===== src/rtl/fifo_pkt_pkg.sv =====
// Shared types and trailer-word helpers for the FIFO packet writer.
package fifo_pkt_pkg;

    typedef enum logic [1:0] {
        IDLE    = 2'd0,
        BODY    = 2'd1,
        TRAILER = 2'd2,
        DROP    = 2'd3
    } state_t;

    // Helpers are width-generic: they work on a wide vector and the caller
    // narrows the result to its own DATA_WIDTH.
    localparam int unsigned TRL_MAX_W = 64;

    // Trailer layout: overflow flag in the MSB, body length below it.
    function automatic int unsigned trl_ovf_bit(input int unsigned dw);
        return dw - 1;
    endfunction

    function automatic int unsigned trl_len_msb(input int unsigned dw);
        return dw - 2;
    endfunction

    function automatic logic [TRL_MAX_W-1:0] trl_word(
        input logic                 ovf,
        input logic [TRL_MAX_W-1:0] len,
        input int unsigned          dw
    );
        logic [TRL_MAX_W-1:0] len_mask;
        len_mask = (TRL_MAX_W'(1) << (trl_len_msb(dw) + 1)) - TRL_MAX_W'(1);
        return (len & len_mask) | (TRL_MAX_W'(ovf) << trl_ovf_bit(dw));
    endfunction

endpackage


===== src/rtl/fifo_pkt_writer.sv =====
// Write-side packet producer for the dual-clock FIFO (wr_clk domain).
// Forwards body words, appends a {ovf, len} trailer per packet, truncates
// packets longer than MAX_LEN and discards their remainder.
// Optional build macro FIFO_PKT_WRITER_AFULL_THROTTLE_EN: do not start a new
// packet while fifo_afull is high.
module fifo_pkt_writer
    import fifo_pkt_pkg::*;
#(
    parameter int unsigned DATA_WIDTH = 8,
    parameter int unsigned MAX_LEN    = 64,
    parameter int unsigned STAT_WIDTH = 16
) (
    input  logic                  wr_clk,
    input  logic                  wr_rst_n,
    input  logic                  in_valid,
    input  logic [DATA_WIDTH-1:0] in_data,
    input  logic                  in_last,
    output logic                  in_ready,
    output logic                  fifo_wr_en,
    output logic [DATA_WIDTH-1:0] fifo_wr_data,
    input  logic                  fifo_full,
    input  logic                  fifo_afull,
    output logic [STAT_WIDTH-1:0] pkt_cnt,
    output logic [STAT_WIDTH-1:0] trunc_cnt,
    output logic                  busy
);

    localparam int unsigned LEN_W = DATA_WIDTH - 1;

    state_t                state_q, state_d;
    logic [LEN_W-1:0]      len_q, len_d;
    logic                  ovf_q, ovf_d;
    logic [STAT_WIDTH-1:0] pkt_cnt_q, pkt_cnt_d;
    logic [STAT_WIDTH-1:0] trunc_cnt_q, trunc_cnt_d;
    logic [DATA_WIDTH-1:0] trl_data;
    logic                  idle_block;

`ifdef FIFO_PKT_WRITER_AFULL_THROTTLE_EN
    assign idle_block = (state_q == IDLE) & fifo_afull;
`else
    logic afull_unused;
    assign afull_unused = fifo_afull;
    assign idle_block   = 1'b0;
`endif

    assign trl_data  = DATA_WIDTH'(trl_word(ovf_q, TRL_MAX_W'(len_q), DATA_WIDTH));
    assign pkt_cnt   = pkt_cnt_q;
    assign trunc_cnt = trunc_cnt_q;
    assign busy      = (state_q != IDLE);

    // Next-state, handshake and FIFO write-port decode.
    always_comb begin
        state_d      = state_q;
        len_d        = len_q;
        ovf_d        = ovf_q;
        pkt_cnt_d    = pkt_cnt_q;
        trunc_cnt_d  = trunc_cnt_q;
        in_ready     = 1'b0;
        fifo_wr_en   = 1'b0;
        fifo_wr_data = in_data;
        unique case (state_q)
            IDLE, BODY: begin
                in_ready   = ~fifo_full & ~idle_block;
                fifo_wr_en = in_valid & ~idle_block;
                if (in_valid && in_ready) begin
                    len_d = len_q + LEN_W'(1);
                    if (in_last) begin
                        state_d = TRAILER;
                        ovf_d   = 1'b0;
                    end else if (len_q == LEN_W'(MAX_LEN - 1)) begin
                        state_d = TRAILER;
                        ovf_d   = 1'b1;
                    end else begin
                        state_d = BODY;
                    end
                end
            end
            TRAILER: begin
                fifo_wr_en   = 1'b1;
                fifo_wr_data = trl_data;
                if (!fifo_full) begin
                    pkt_cnt_d   = pkt_cnt_q + STAT_WIDTH'(1);
                    trunc_cnt_d = trunc_cnt_q + STAT_WIDTH'(ovf_q);
                    len_d       = '0;
                    state_d     = ovf_q ? DROP : IDLE;
                end
            end
            DROP: begin
                in_ready = 1'b1;
                if (in_valid && in_last) begin
                    state_d = IDLE;
                    ovf_d   = 1'b0;
                end
            end
            default: state_d = IDLE;
        endcase
    end

    // State and statistics registers, asynchronously cleared.
    always_ff @(posedge wr_clk or negedge wr_rst_n) begin
        if (!wr_rst_n) begin
            state_q     <= IDLE;
            len_q       <= '0;
            ovf_q       <= 1'b0;
            pkt_cnt_q   <= '0;
            trunc_cnt_q <= '0;
        end else begin
            state_q     <= state_d;
            len_q       <= len_d;
            ovf_q       <= ovf_d;
            pkt_cnt_q   <= pkt_cnt_d;
            trunc_cnt_q <= trunc_cnt_d;
        end
    end

endmodule


===== config.mk =====
export PLATFORM = asap7
export DESIGN_NAME = fifo_pkt_writer
export DESIGN_NICKNAME = d
export VERILOG_FILES = /design/src/rtl/fifo_pkt_pkg.sv /design/src/rtl/fifo_pkt_writer.sv
export SDC_FILE = /design/constraint.sdc
export NUM_CORES = 1
export LEC_CHECK = 0
export BUFFER_PORTS_ARGS = -buffer_cell BUFx2_ASAP7_75t_R
export CAP_MARGIN = 0
export CORE_AREA = 2.5 2.5 11.7 11.9
export CORNER = TC
export CTS_BUF_LIST = BUFx8_ASAP7_75t_R
export CTS_CLUSTER_SIZE = 40
export DETAILED_ROUTE_END_ITERATION = 8
export DIE_AREA = 0 0 14.2 14.4
export HOLD_SLACK_MARGIN = 15.0
export PLACE_DENSITY = 0.59
export SLEW_MARGIN = 20
export SYNTH_ARGS = -nofsm -noshare
export SYNTH_HDL_FRONTEND = slang
export SYNTH_SLANG_ARGS = --single-unit

===== constraint.sdc =====
# times in ps, capacitances in fF
create_clock -name wr_clk -period 888 [get_ports wr_clk]
set_input_delay 133.2 -clock wr_clk [delete_from_list [all_inputs] [get_ports wr_clk]]
set_output_delay 133.2 -clock wr_clk [all_outputs]
set_load 5 [all_outputs]

* Word-level counts from Yosys, hierarchy flattened
Index checks and enable logic that the tools add are counted.
Word-level totals: register bits after elaboration 42, output and inout port bits 43
Cells by class: reductions and logical operators 11, eq/ne operators 8, bitwise gates (word level) 2, multiplexer cells 18, add/subtract/negate cells 3
Operators by type and width (number):
- $add 16x1->16 | 1
- $add 16x1->16 const B | 1
- $mux 7 | 2
- $pmux 7 s2 | 1
- $mux 2 | 6
- $mux 8 | 1
- $or 7x8->8 | 1
- $add 7x1->7 const B | 1
- $eq 7x6->1 const B | 1
- $ne 2x2->1 const B | 3
- $pmux 1 s2 | 3
- $pmux 2 s3 | 1
- $reduce_and 3->1 | 2
- $reduce_bool 2->1 | 3
- $eq 2x2->1 const B | 2
- $mux 1 | 4
- $reduce_and 4->1 | 1
- $ne 3x3->1 const B | 1
- $eq 2x1->1 const B | 1
- $logic_and 1x1->1 | 2
- $logic_not 2->1 | 1
- $reduce_and 2->1 | 1
- $reduce_or 2->1 | 1
- $not 1->1 | 1

* Depth between registers and ports, before layout
Gate-level depths: netlist (run 1).
word-level depth 5, mapped depth 7, mapped depth without buffers 5

* Worst setup path after synthesis (run 1)
No wires, ideal clock.
kind register to output, start point register state_q[1], end point output fifo_wr_data[0], arrival time 249.9 ps, required time 754.8 ps, stages on the path, launching flop included 6, path slack 504.9 ps, buffers on the path 2, cell sequence DFFASRHQNx1 BUFx2 INVx1 NAND2x1 BUFx2 AO21x1
Between the ends: cells in the longest elaborated chain, start to end 2
Ends and longest elaborated chain:
- from (decl) | RTL line fifo_pkt_writer.sv:30 | state_t state_q, state_d;
- from (signal assigned) | RTL line fifo_pkt_writer.sv:108 | state_q <= state_d;
- $eq 2x2->1 | RTL line fifo_pkt_writer.sv:61 | unique case (state_q)
- $mux 8 | RTL line fifo_pkt_writer.sv:61
- to (decl) | RTL line fifo_pkt_writer.sv:20 | output logic [DATA_WIDTH-1:0] fifo_wr_data,
No other way between the ends.

* Final worst setup path (run 1)
start point register state_q[1], end point output fifo_wr_data[4]
Same word-level chain as after synthesis.

==> out/qor.txt, run 1 <==
total grt overflow: 0
Setup violations, final: 0
Worst setup endpoint: fifo_wr_data[4]
Synth area leaders: DFFASRHQNx1 49%, XNOR2x2 12%, INVx1 5.2%
Die W: 14.2 um
WL/cell: 1.65 um
worst rel slew slack: 0.415
synth warn: 1
Worst-path clk slew: 15 ps
maximum root-to-sink buffer count: 2
CTS tree: built
Synth top cells by count: 42 x DFFASRHQNx1, 39 x INVx1, 24 x XNOR2x2, 17 x OR3x1, 14 x OR4x1
status: completed
syn avg cell area: 0.147 um^2
Final Power: 227 uW
Cells after Synth: 221
DRT iter0 DRCs: 63
Layout area overhead: 25.5%
final WL: 638 um
number of global-route vias before repair: 2126
# resized after CTS: 0
final-stage net count: 332
post-layout min period: 489 ps
cell accounting for the most synthesized area: DFFASRHQNx1
Worst R2R End: pkt_cnt[14]
worst-margin pin slew: 187 ps
Max Freq: 2.05 GHz
setup slack, reg-to-reg: 555 ps
pwr dens: 5560 mW/mm^2
initial core utilization: 0.388
first-pass GRT wire length: 1.03 mm
pin count of the biggest net entering global routing: 43
hold_buf cts: 0
Worst Hold Launch: trunc_cnt[15]
P_leak: 24.8 nW
DR vias/cell: 5.59
core box area: 83.8 um^2
RSZ-0062 raised after global routing: no
CP startpoint: state_q[1]
top-count cell post-synth: DFFASRHQNx1
Die Y: 14.4 um
Root Driver: BUFx8
layout cell share with drive strength beyond 1: 0.330
CP Capture Type: output port
Port Buf Inserts: 55
mapped cell area: 32.5 um^2
reg2reg path depth: 5
share of the synthesized area in the top cell type: 0.489
DR DRC count: 0
reg2reg start: state_q[0]
HPWL after DPL: 513 um
# rows: 34
startpoint types: register
clock skew: 2.48 ps
via count: 2156
n_diodes: 0
Routability Congestion: 0.525
worst skew pair latency: 48 ps
GR Util All Layers: 0.0389
register area share after synthesis: 0.489
WS Path Type: register to output port
Pre-antenna DRT Iters: 2
crit-path cells: INVx1 > NAND2x1 > NOR2x1 > AO21x1 > BUFx2
register bit count reported by yosys: 42
async set or reset register ratio after synthesis: 1.00
ys flop type: DFFASRHQNx1
post-CTS setup buffer count: 0
Die ar.: 204 um^2
Clock Sinks: 42
Filler Cell Count: 495
antenna-violating nets left: 0
# H-tree levels: 2
Cell variety after synth: 22
fin util: 0.487
CTS Buf Count: 5
Slowest-stage cell, CP: DFFASRHQNx1
WP data arrival: 355 ps
hold crit path type: register to register
max incr delay on CP: 101 ps
Max VDD drop: 1.22 mV
max cap viols: 0
Fin Setup TNS: 0 ps
I/O pins: 57
Hold Vio Cnt, Final: 0
Final Cycle Share: 0.550
crit path max fanout: 15
fin. max-slew vios: 0
Crit path required time: 755 ps
## cell families after synthesis
family                    share of synthesized area
AOI/OAI and AO/OA                            0.0843
xor gates and xnor gates                      0.139
buffers and inverters                        0.0686
DFF                                           0.489
other                                       0.00134
and+or+nand+nor                               0.217
## layout by cell type (no fill, tap or decap), drive strengths merged, types with 9 or more instances in the layout
cell type  netlist  final
AND2            10     10
OR3             17     17
DFFASRHQN       42     42
NAND2            9      9
NOR2             9      9
XNOR2           27     27
INV             40     42
BUF              6     60
AO21            13     13
OAI21            9      9
OR4             14     14
TIEHI            1     42
## area by class of cell
type / count / area (um^2) / share of cell area
clock inverters: 2 / 0.0875 / 0.00214
inverters: 40 / 1.76 / 0.0432
multi-input cells: 132 / 14.3 / 0.351
tie cells: 42 / 1.84 / 0.0450
clock buffers: 5 / 0.875 / 0.0214
flip-flops and latches: 42 / 15.9 / 0.390
repair buffers: 55 / 4.01 / 0.0982
well taps: 68 / 1.98 / 0.0486
## worst max-delay path, delay by kind of cell, from the launching register on
| family | cells | cell delay [ps] |
|---|---|---|
| AOI/OAI and AO/OA | 1 | 26 |
| buffers and inverters | 2 | 75 |
| DFF | 1 | 101 |
| and+or+nand+nor | 2 | 100 |
## flip-flops by register name, indices dropped and copies added, names as in the netlist
signal and flops:
state_q 2, pkt_cnt 16, trunc_cnt 16, len_q 7, ovf_q 1
## how the worst min path moves through the flow
| stage | slack [ps] | end | cells after the start |
|---|---|---|---|
| final | 65 | trunc_cnt[15] | 2 |
| after detailed placement | 66 | trunc_cnt[15] | 2 |
| after global routing | 69 | pkt_cnt[15] | 2 |
| after floorplan | 74 | pkt_cnt[15] | 2 |
| after CTS | 66 | trunc_cnt[15] | 2 |
| after global placement | 66 | trunc_cnt[15] | 2 |
## stage by stage
step,worst slack [ps],std cells,instance area [um^2],hold slack [ps]
3_3_place_gp,453,379,39.8,65.8
5_1_grt,376,386,40.8,69.4
6_report,399,386,40.8,65.4
4_1_cts,397,386,40.8,66.0
2_1_floorplan,505,262,34.3,73.7
3_5_place_dp,451,379,39.8,65.9
## where the power goes
| part | total [mW] | internal (mW) | switching (mW) | leakage, nW |
|---|---|---|---|---|
| Clock | 0.0370 | 0.0196 | 0.0174 | 1.24 |
| Combinational | 0.103 | 0.0431 | 0.0595 | 16.2 |
| Sequential | 0.0873 | 0.0682 | 0.0191 | 7.35 |
| Total | 0.227 | 0.131 | 0.0960 | 24.8 |
## per-layer routing
layer / GRT usage / vias to the layer above / wire length, um
M1: - / 858 / -
M2: 0.0754 / 1162 / 226
M3: 0.0728 / 97 / 292
M4: 0.0257 / 39 / 81
M5: 0.0177 / 0 / 37
M6: 0 / 0 / 0
M7: 0 / - / 0
Power figures use the tool's default switching activity.
==> inputs of run 2 (changes only) <==
PLACE_DENSITY = 0.61   (was 0.59)
clock period = 420 ps   (was 888 ps; I/O delays follow)
==> out/qor.txt, run 2 (synthesis gave the netlist of run 1 again) <==
Die ar.: 204 um^2
final-stage net count: 334
area of the multi-input gates: 14.3 um^2
clock skew: 2.52 ps
sequential power share: 0.363
total grt overflow: 0
Net Switching: 207 uW
power share of the clock group: 0.184
Max Freq: 2.65 GHz
Root Driver: BUFx8
WL M2: 235 um
pwr dens: 12000 mW/mm^2
crit path max fanout: 15
leading cell types in the layout, fill and taps excluded: 55 x BUFx2, 42 x DFFASRHQNx1, 42 x TIEHIx1, 39 x INVx1, 24 x XNOR2x2
worst-margin pin slew: 188 ps
fin. max-slew vios: 0
Port Buf Inserts: 55
Finished Layout Cells: 389
I/O pins: 57
Max VDD drop: 2.47 mV
DRT iter0 DRCs: 85
Setup violations, final: 0
reg2reg path depth: 5
number of global-route vias before repair: 2099
most common cell after layout, fill and taps aside: BUFx2
CP Capture Type: output port
Layout area overhead: 26.7%
Pre-antenna DRT Iters: 2
Clock Sinks: 42
DR DRC count: 0
DR vias/cell: 5.61
Worst R2R End: trunc_cnt[15]
CTS Buf Count: 5
post-CTS setup buffer count: 0
via count: 2181
Int Power: 287 uW
startpoint types: register
final WL: 659 um
Crit path required time: 357 ps
Die W: 14.2 um
Placed Cells: 381
# H-tree levels: 2
worst skew pair latency: 48 ps
Switching Share: 0.419
Worst setup endpoint: fifo_wr_data[4]
n_diodes: 0
RSZ-0062 raised after global routing: no
Worst-path clk slew: 17 ps
WP data arrival: 314 ps
# resized after CTS: 0
M3 routed WL: 312 um
worst rel slew slack: 0.413
WS Path Type: register to output port
first-pass GRT wire length: 1.07 mm
max cap viols: 0
HPWL after DPL: 527 um
maximum root-to-sink buffer count: 2
Die Y: 14.4 um
Final Cycle Share: 0.897
setup slack, reg-to-reg: 105 ps
CP startpoint: state_q[0]
layout cell share with drive strength beyond 1: 0.343
pre-CTS setup slack: 94.5 ps
status: completed
reg2reg start: trunc_cnt[3]
final worst slack: 43.3 ps
antenna-violating nets left: 0
GR Util All Layers: 0.0406
hold crit path type: primary input to asynchronous set/reset pin
pin count of the biggest net entering global routing: 43
core box area: 83.8 um^2
DR WL M4: 81 um
Fin Setup TNS: 0 ps
P_leak: 25.4 nW
Routability Congestion: 0.540
post-layout min period: 377 ps
CTS tree: built
initial core utilization: 0.388
hold_buf cts: 0
Comb power frac: 0.453
WL/cell: 1.69 um
# rows: 34
Hold Vio Cnt, Final: 0
Filler Cell Count: 482
FF+latch area: 15.9 um^2
-- run 2: power by group through the flow --
| stage | combinational (mW) | sequential, mW | clock (mW) |
|---|---|---|---|
| 6_report | 0.224 | 0.179 | 0.0910 |
| 5_1_grt | 0.238 | 0.183 | 0.0969 |
| 4_1_cts | 0.228 | 0.180 | 0.0929 |
| 3_5_place_dp | 0.227 | 0.182 | 0 |
| 3_3_place_gp | 0.227 | 0.182 | 0 |
| 2_1_floorplan | 0.181 | 0.174 | 0 |
-- run 2: critical path, cell delays in order (launching register included) --
cell and delay [ps]:
DFFASRHQNx1 97, NAND2x1 87, NOR2x1 24, AO21x1 26, BUFx2 28
-- run 2: final cells by class --
type	instances	area share
clock inverters	2	0.00354
multi-input cells	132	0.348
repair buffers	57	0.102
inverters	40	0.0428
flip-flops and latches	42	0.386
tie cells	42	0.0446
well taps	68	0.0481
clock buffers	6	0.0255
-- run 2: worst min path at each step --
stage / start / endpoint / slack, ps / cells past startpoint
detailed placement: trunc_cnt[15] / trunc_cnt[15] / 66 / 2
global route: wr_rst_n / trunc_cnt[12] / 51 / 1
global placement: trunc_cnt[15] / trunc_cnt[15] / 66 / 2
CTS: wr_rst_n / trunc_cnt[13] / 51 / 1
floorplan: wr_rst_n / len_q[0] / 42 / 0
finish: wr_rst_n / trunc_cnt[12] / 46 / 1
-- run 2: per-stage QoR --
stage | power, mW | util | hold slack (ps) | cell area, um^2
6_report | 0.495 | 0.492 | 45.9 | 41.2
4_1_cts | 0.501 | 0.492 | 50.6 | 41.2
2_1_floorplan | 0.355 | - | 41.8 | 34.3
3_3_place_gp | 0.408 | 0.478 | 65.8 | 40.0
3_5_place_dp | 0.410 | 0.478 | 66.3 | 40.0
5_1_grt | 0.517 | 0.492 | 51.2 | 41.2
-- run 2: per-layer routing --
layer  global-route usage  vias up  share of wire
M1                      -      861              -
M2                 0.0802     1190           0.36
M3                 0.0785       91           0.47
M4                 0.0292       39           0.12
M5                 0.0114        0          0.046
M6                      0        0              0
M7                      0        -              0
==> inputs of run 3 (changes only) <==
--- a/config.mk
+++ b/config.mk
@@ -11,3 +11,3 @@
 export CORNER = TC
-export CTS_BUF_LIST = BUFx8_ASAP7_75t_R
+export CTS_BUF_LIST = BUFx8_ASAP7_75t_R BUFx16f_ASAP7_75t_R
 export CTS_CLUSTER_SIZE = 40
@@ -16,3 +16,3 @@
 export HOLD_SLACK_MARGIN = 15.0
-export PLACE_DENSITY = 0.61
+export PLACE_DENSITY = 0.59
 export SLEW_MARGIN = 20
==> constraint.sdc (replaced) <==
# times in ps, capacitances in fF
create_clock -name wr_clk -period 370 [get_ports wr_clk]
set_input_delay 37 -clock wr_clk [delete_from_list [all_inputs] [get_ports wr_clk]]
set_output_delay 37 -clock wr_clk [all_outputs]
set_load 5 [all_outputs]
==> out/qor.txt, run 3 (synthesis gave the netlist of run 1 again) <==
hold_buf cts: 0
Comb power frac: 0.463
Finished Layout Cells: 390
Routability Congestion: 0.523
P_leak: 25.5 nW
Root Driver: BUFx8
Die ar.: 204 um^2
n_diodes: 0
Die W: 14.2 um
I/O pins: 57
maximum root-to-sink buffer count: 2
WS Path Type: register to output port
DR vias/cell: 5.54
Worst-path clk slew: 16 ps
post-CTS setup buffer count: 0
via count: 2159
Int Power: 328 uW
GR Util All Layers: 0.0399
CTS tree: built
DRT iter0 DRCs: 119
crit-path cells: INVx1 > NAND2x1 > NOR2x1 > AO21x1 > BUFx2
CTS Buf Count: 5
max incr delay on CP: 71 ps
hold crit path type: primary input to asynchronous set/reset pin
max cap viols: 0
worst-margin pin slew: 191 ps
total grt overflow: 0
worst rel slew slack: 0.403
HPWL after DPL: 529 um
pwr dens: 13700 mW/mm^2
power share of the clock group: 0.182
layout cell share with drive strength beyond 1: 0.345
startpoint types: register
leading cell types in the layout, fill and taps excluded: 55 x BUFx2, 42 x DFFASRHQNx1, 42 x TIEHIx1, 39 x INVx1, 24 x XNOR2x2
status: completed
Layout area overhead: 27.0%
Final Cycle Share: 0.926
Die Y: 14.4 um
antenna-violating nets left: 0
worst skew pair latency: 49 ps
sequential power share: 0.354
Placed Cells: 382
Max VDD drop: 3.29 mV
most common cell after layout, fill and taps aside: BUFx2
Port Buf Inserts: 55
final WL: 658 um
core box area: 83.8 um^2
fin. max-slew vios: 0
Crit path required time: 333 ps
Net Switching: 237 uW
post-layout min period: 343 ps
WP data arrival: 306 ps
Max Freq: 2.92 GHz
CP Capture Type: output port
final-stage net count: 335
first-pass GRT wire length: 1.07 mm
number of global-route vias before repair: 2141
Clock Sinks: 42
clock skew: 3.58 ps
DR DRC count: 0
Pre-antenna DRT Iters: 3
# rows: 34
Switching Share: 0.420
Hold Vio Cnt, Final: 0
Setup violations, final: 0
RSZ-0062 raised after global routing: no
Slowest-stage cell, CP: DFFASRHQNx1
pin count of the biggest net entering global routing: 43
WL/cell: 1.69 um
Fin Setup TNS: 0 ps
crit path max fanout: 15
# resized after CTS: 0
# H-tree levels: 2
initial core utilization: 0.388
run 3: cell count changes in the layout (fill, tap and decap cells not counted), sizes merged:
cell	before	now
BUF	63	64
run 3: worst paths after layout:
| check | from | endpoint | slack [ps] | cells past startpoint |
|---|---|---|---|---|
| min in group wr_clk | in_valid | len_q[0] | 32 | 3 |
| worst max register to register | trunc_cnt[3] | trunc_cnt[15] | 57 | 5 |
| worst min-delay path | wr_rst_n | trunc_cnt[4] | 18 | 1 |
| max in group asynchronous | wr_rst_n | pkt_cnt[2] | 308 | 1 |
| worst min register to register | trunc_cnt[15] | trunc_cnt[15] | 65 | 2 |
| worst max-delay path | state_q[1] | fifo_wr_data[4] | 27 | 5 |
run 3: power groups by stage:
stage | clock network (mW) | logic [mW] | registers (mW)
2_1_floorplan | 0 | 0.205 | 0.197
3_3_place_gp | 0 | 0.264 | 0.202
3_5_place_dp | 0 | 0.265 | 0.203
4_1_cts | 0.105 | 0.266 | 0.200
5_1_grt | 0.109 | 0.277 | 0.203
6_report | 0.103 | 0.262 | 0.200
run 3: area by class of cell:
type | instances | area [um^2]
Clock inverter | 2 | 0.146
Clock buffer | 6 | 1.05
Timing Repair Buffer | 58 | 4.27
Inverter | 40 | 1.76
Sequential cell | 42 | 15.9
Fill cell | 496 | 42.5
Tap cell | 68 | 1.98
Multi-Input combinational cell | 132 | 14.3
Tie cell | 42 | 1.84
run 3: worst max-delay path, delay by kind of cell, from the launching register on:
kind | cells | cell delay, ps
buf+inv | 2 | 62
simple gates | 2 | 95
compound gates | 1 | 26
flops | 1 | 71
run 3: layer usage:
| layer | GRT usage | vias to the layer above | routed length, um |
|---|---|---|---|
| M4 | 0.0255 | 40 | 71 |
| M3 | 0.0762 | 86 | 304 |
| M7 | 0 | - | 0 |
| M1 | - | 865 | - |
| M2 | 0.0809 | 1168 | 249 |
| M5 | 0.0134 | 0 | 32 |
| M6 | 0 | 0 | 0 |
run 3: through the flow:
stage	hold slack [ps]	area, um^2	setup WS [ps]	util	power, mW
detailed placement	66.1	40.1	53.5	0.479	0.468
global placement	65.9	40.1	55.4	0.479	0.466
floorplan	15.8	34.3	62.5	-	0.402
finish	18.0	41.3	27.5	0.493	0.565
CTS	25.0	41.3	25.5	0.493	0.571
global route	23.0	41.3	10.0	0.493	0.590
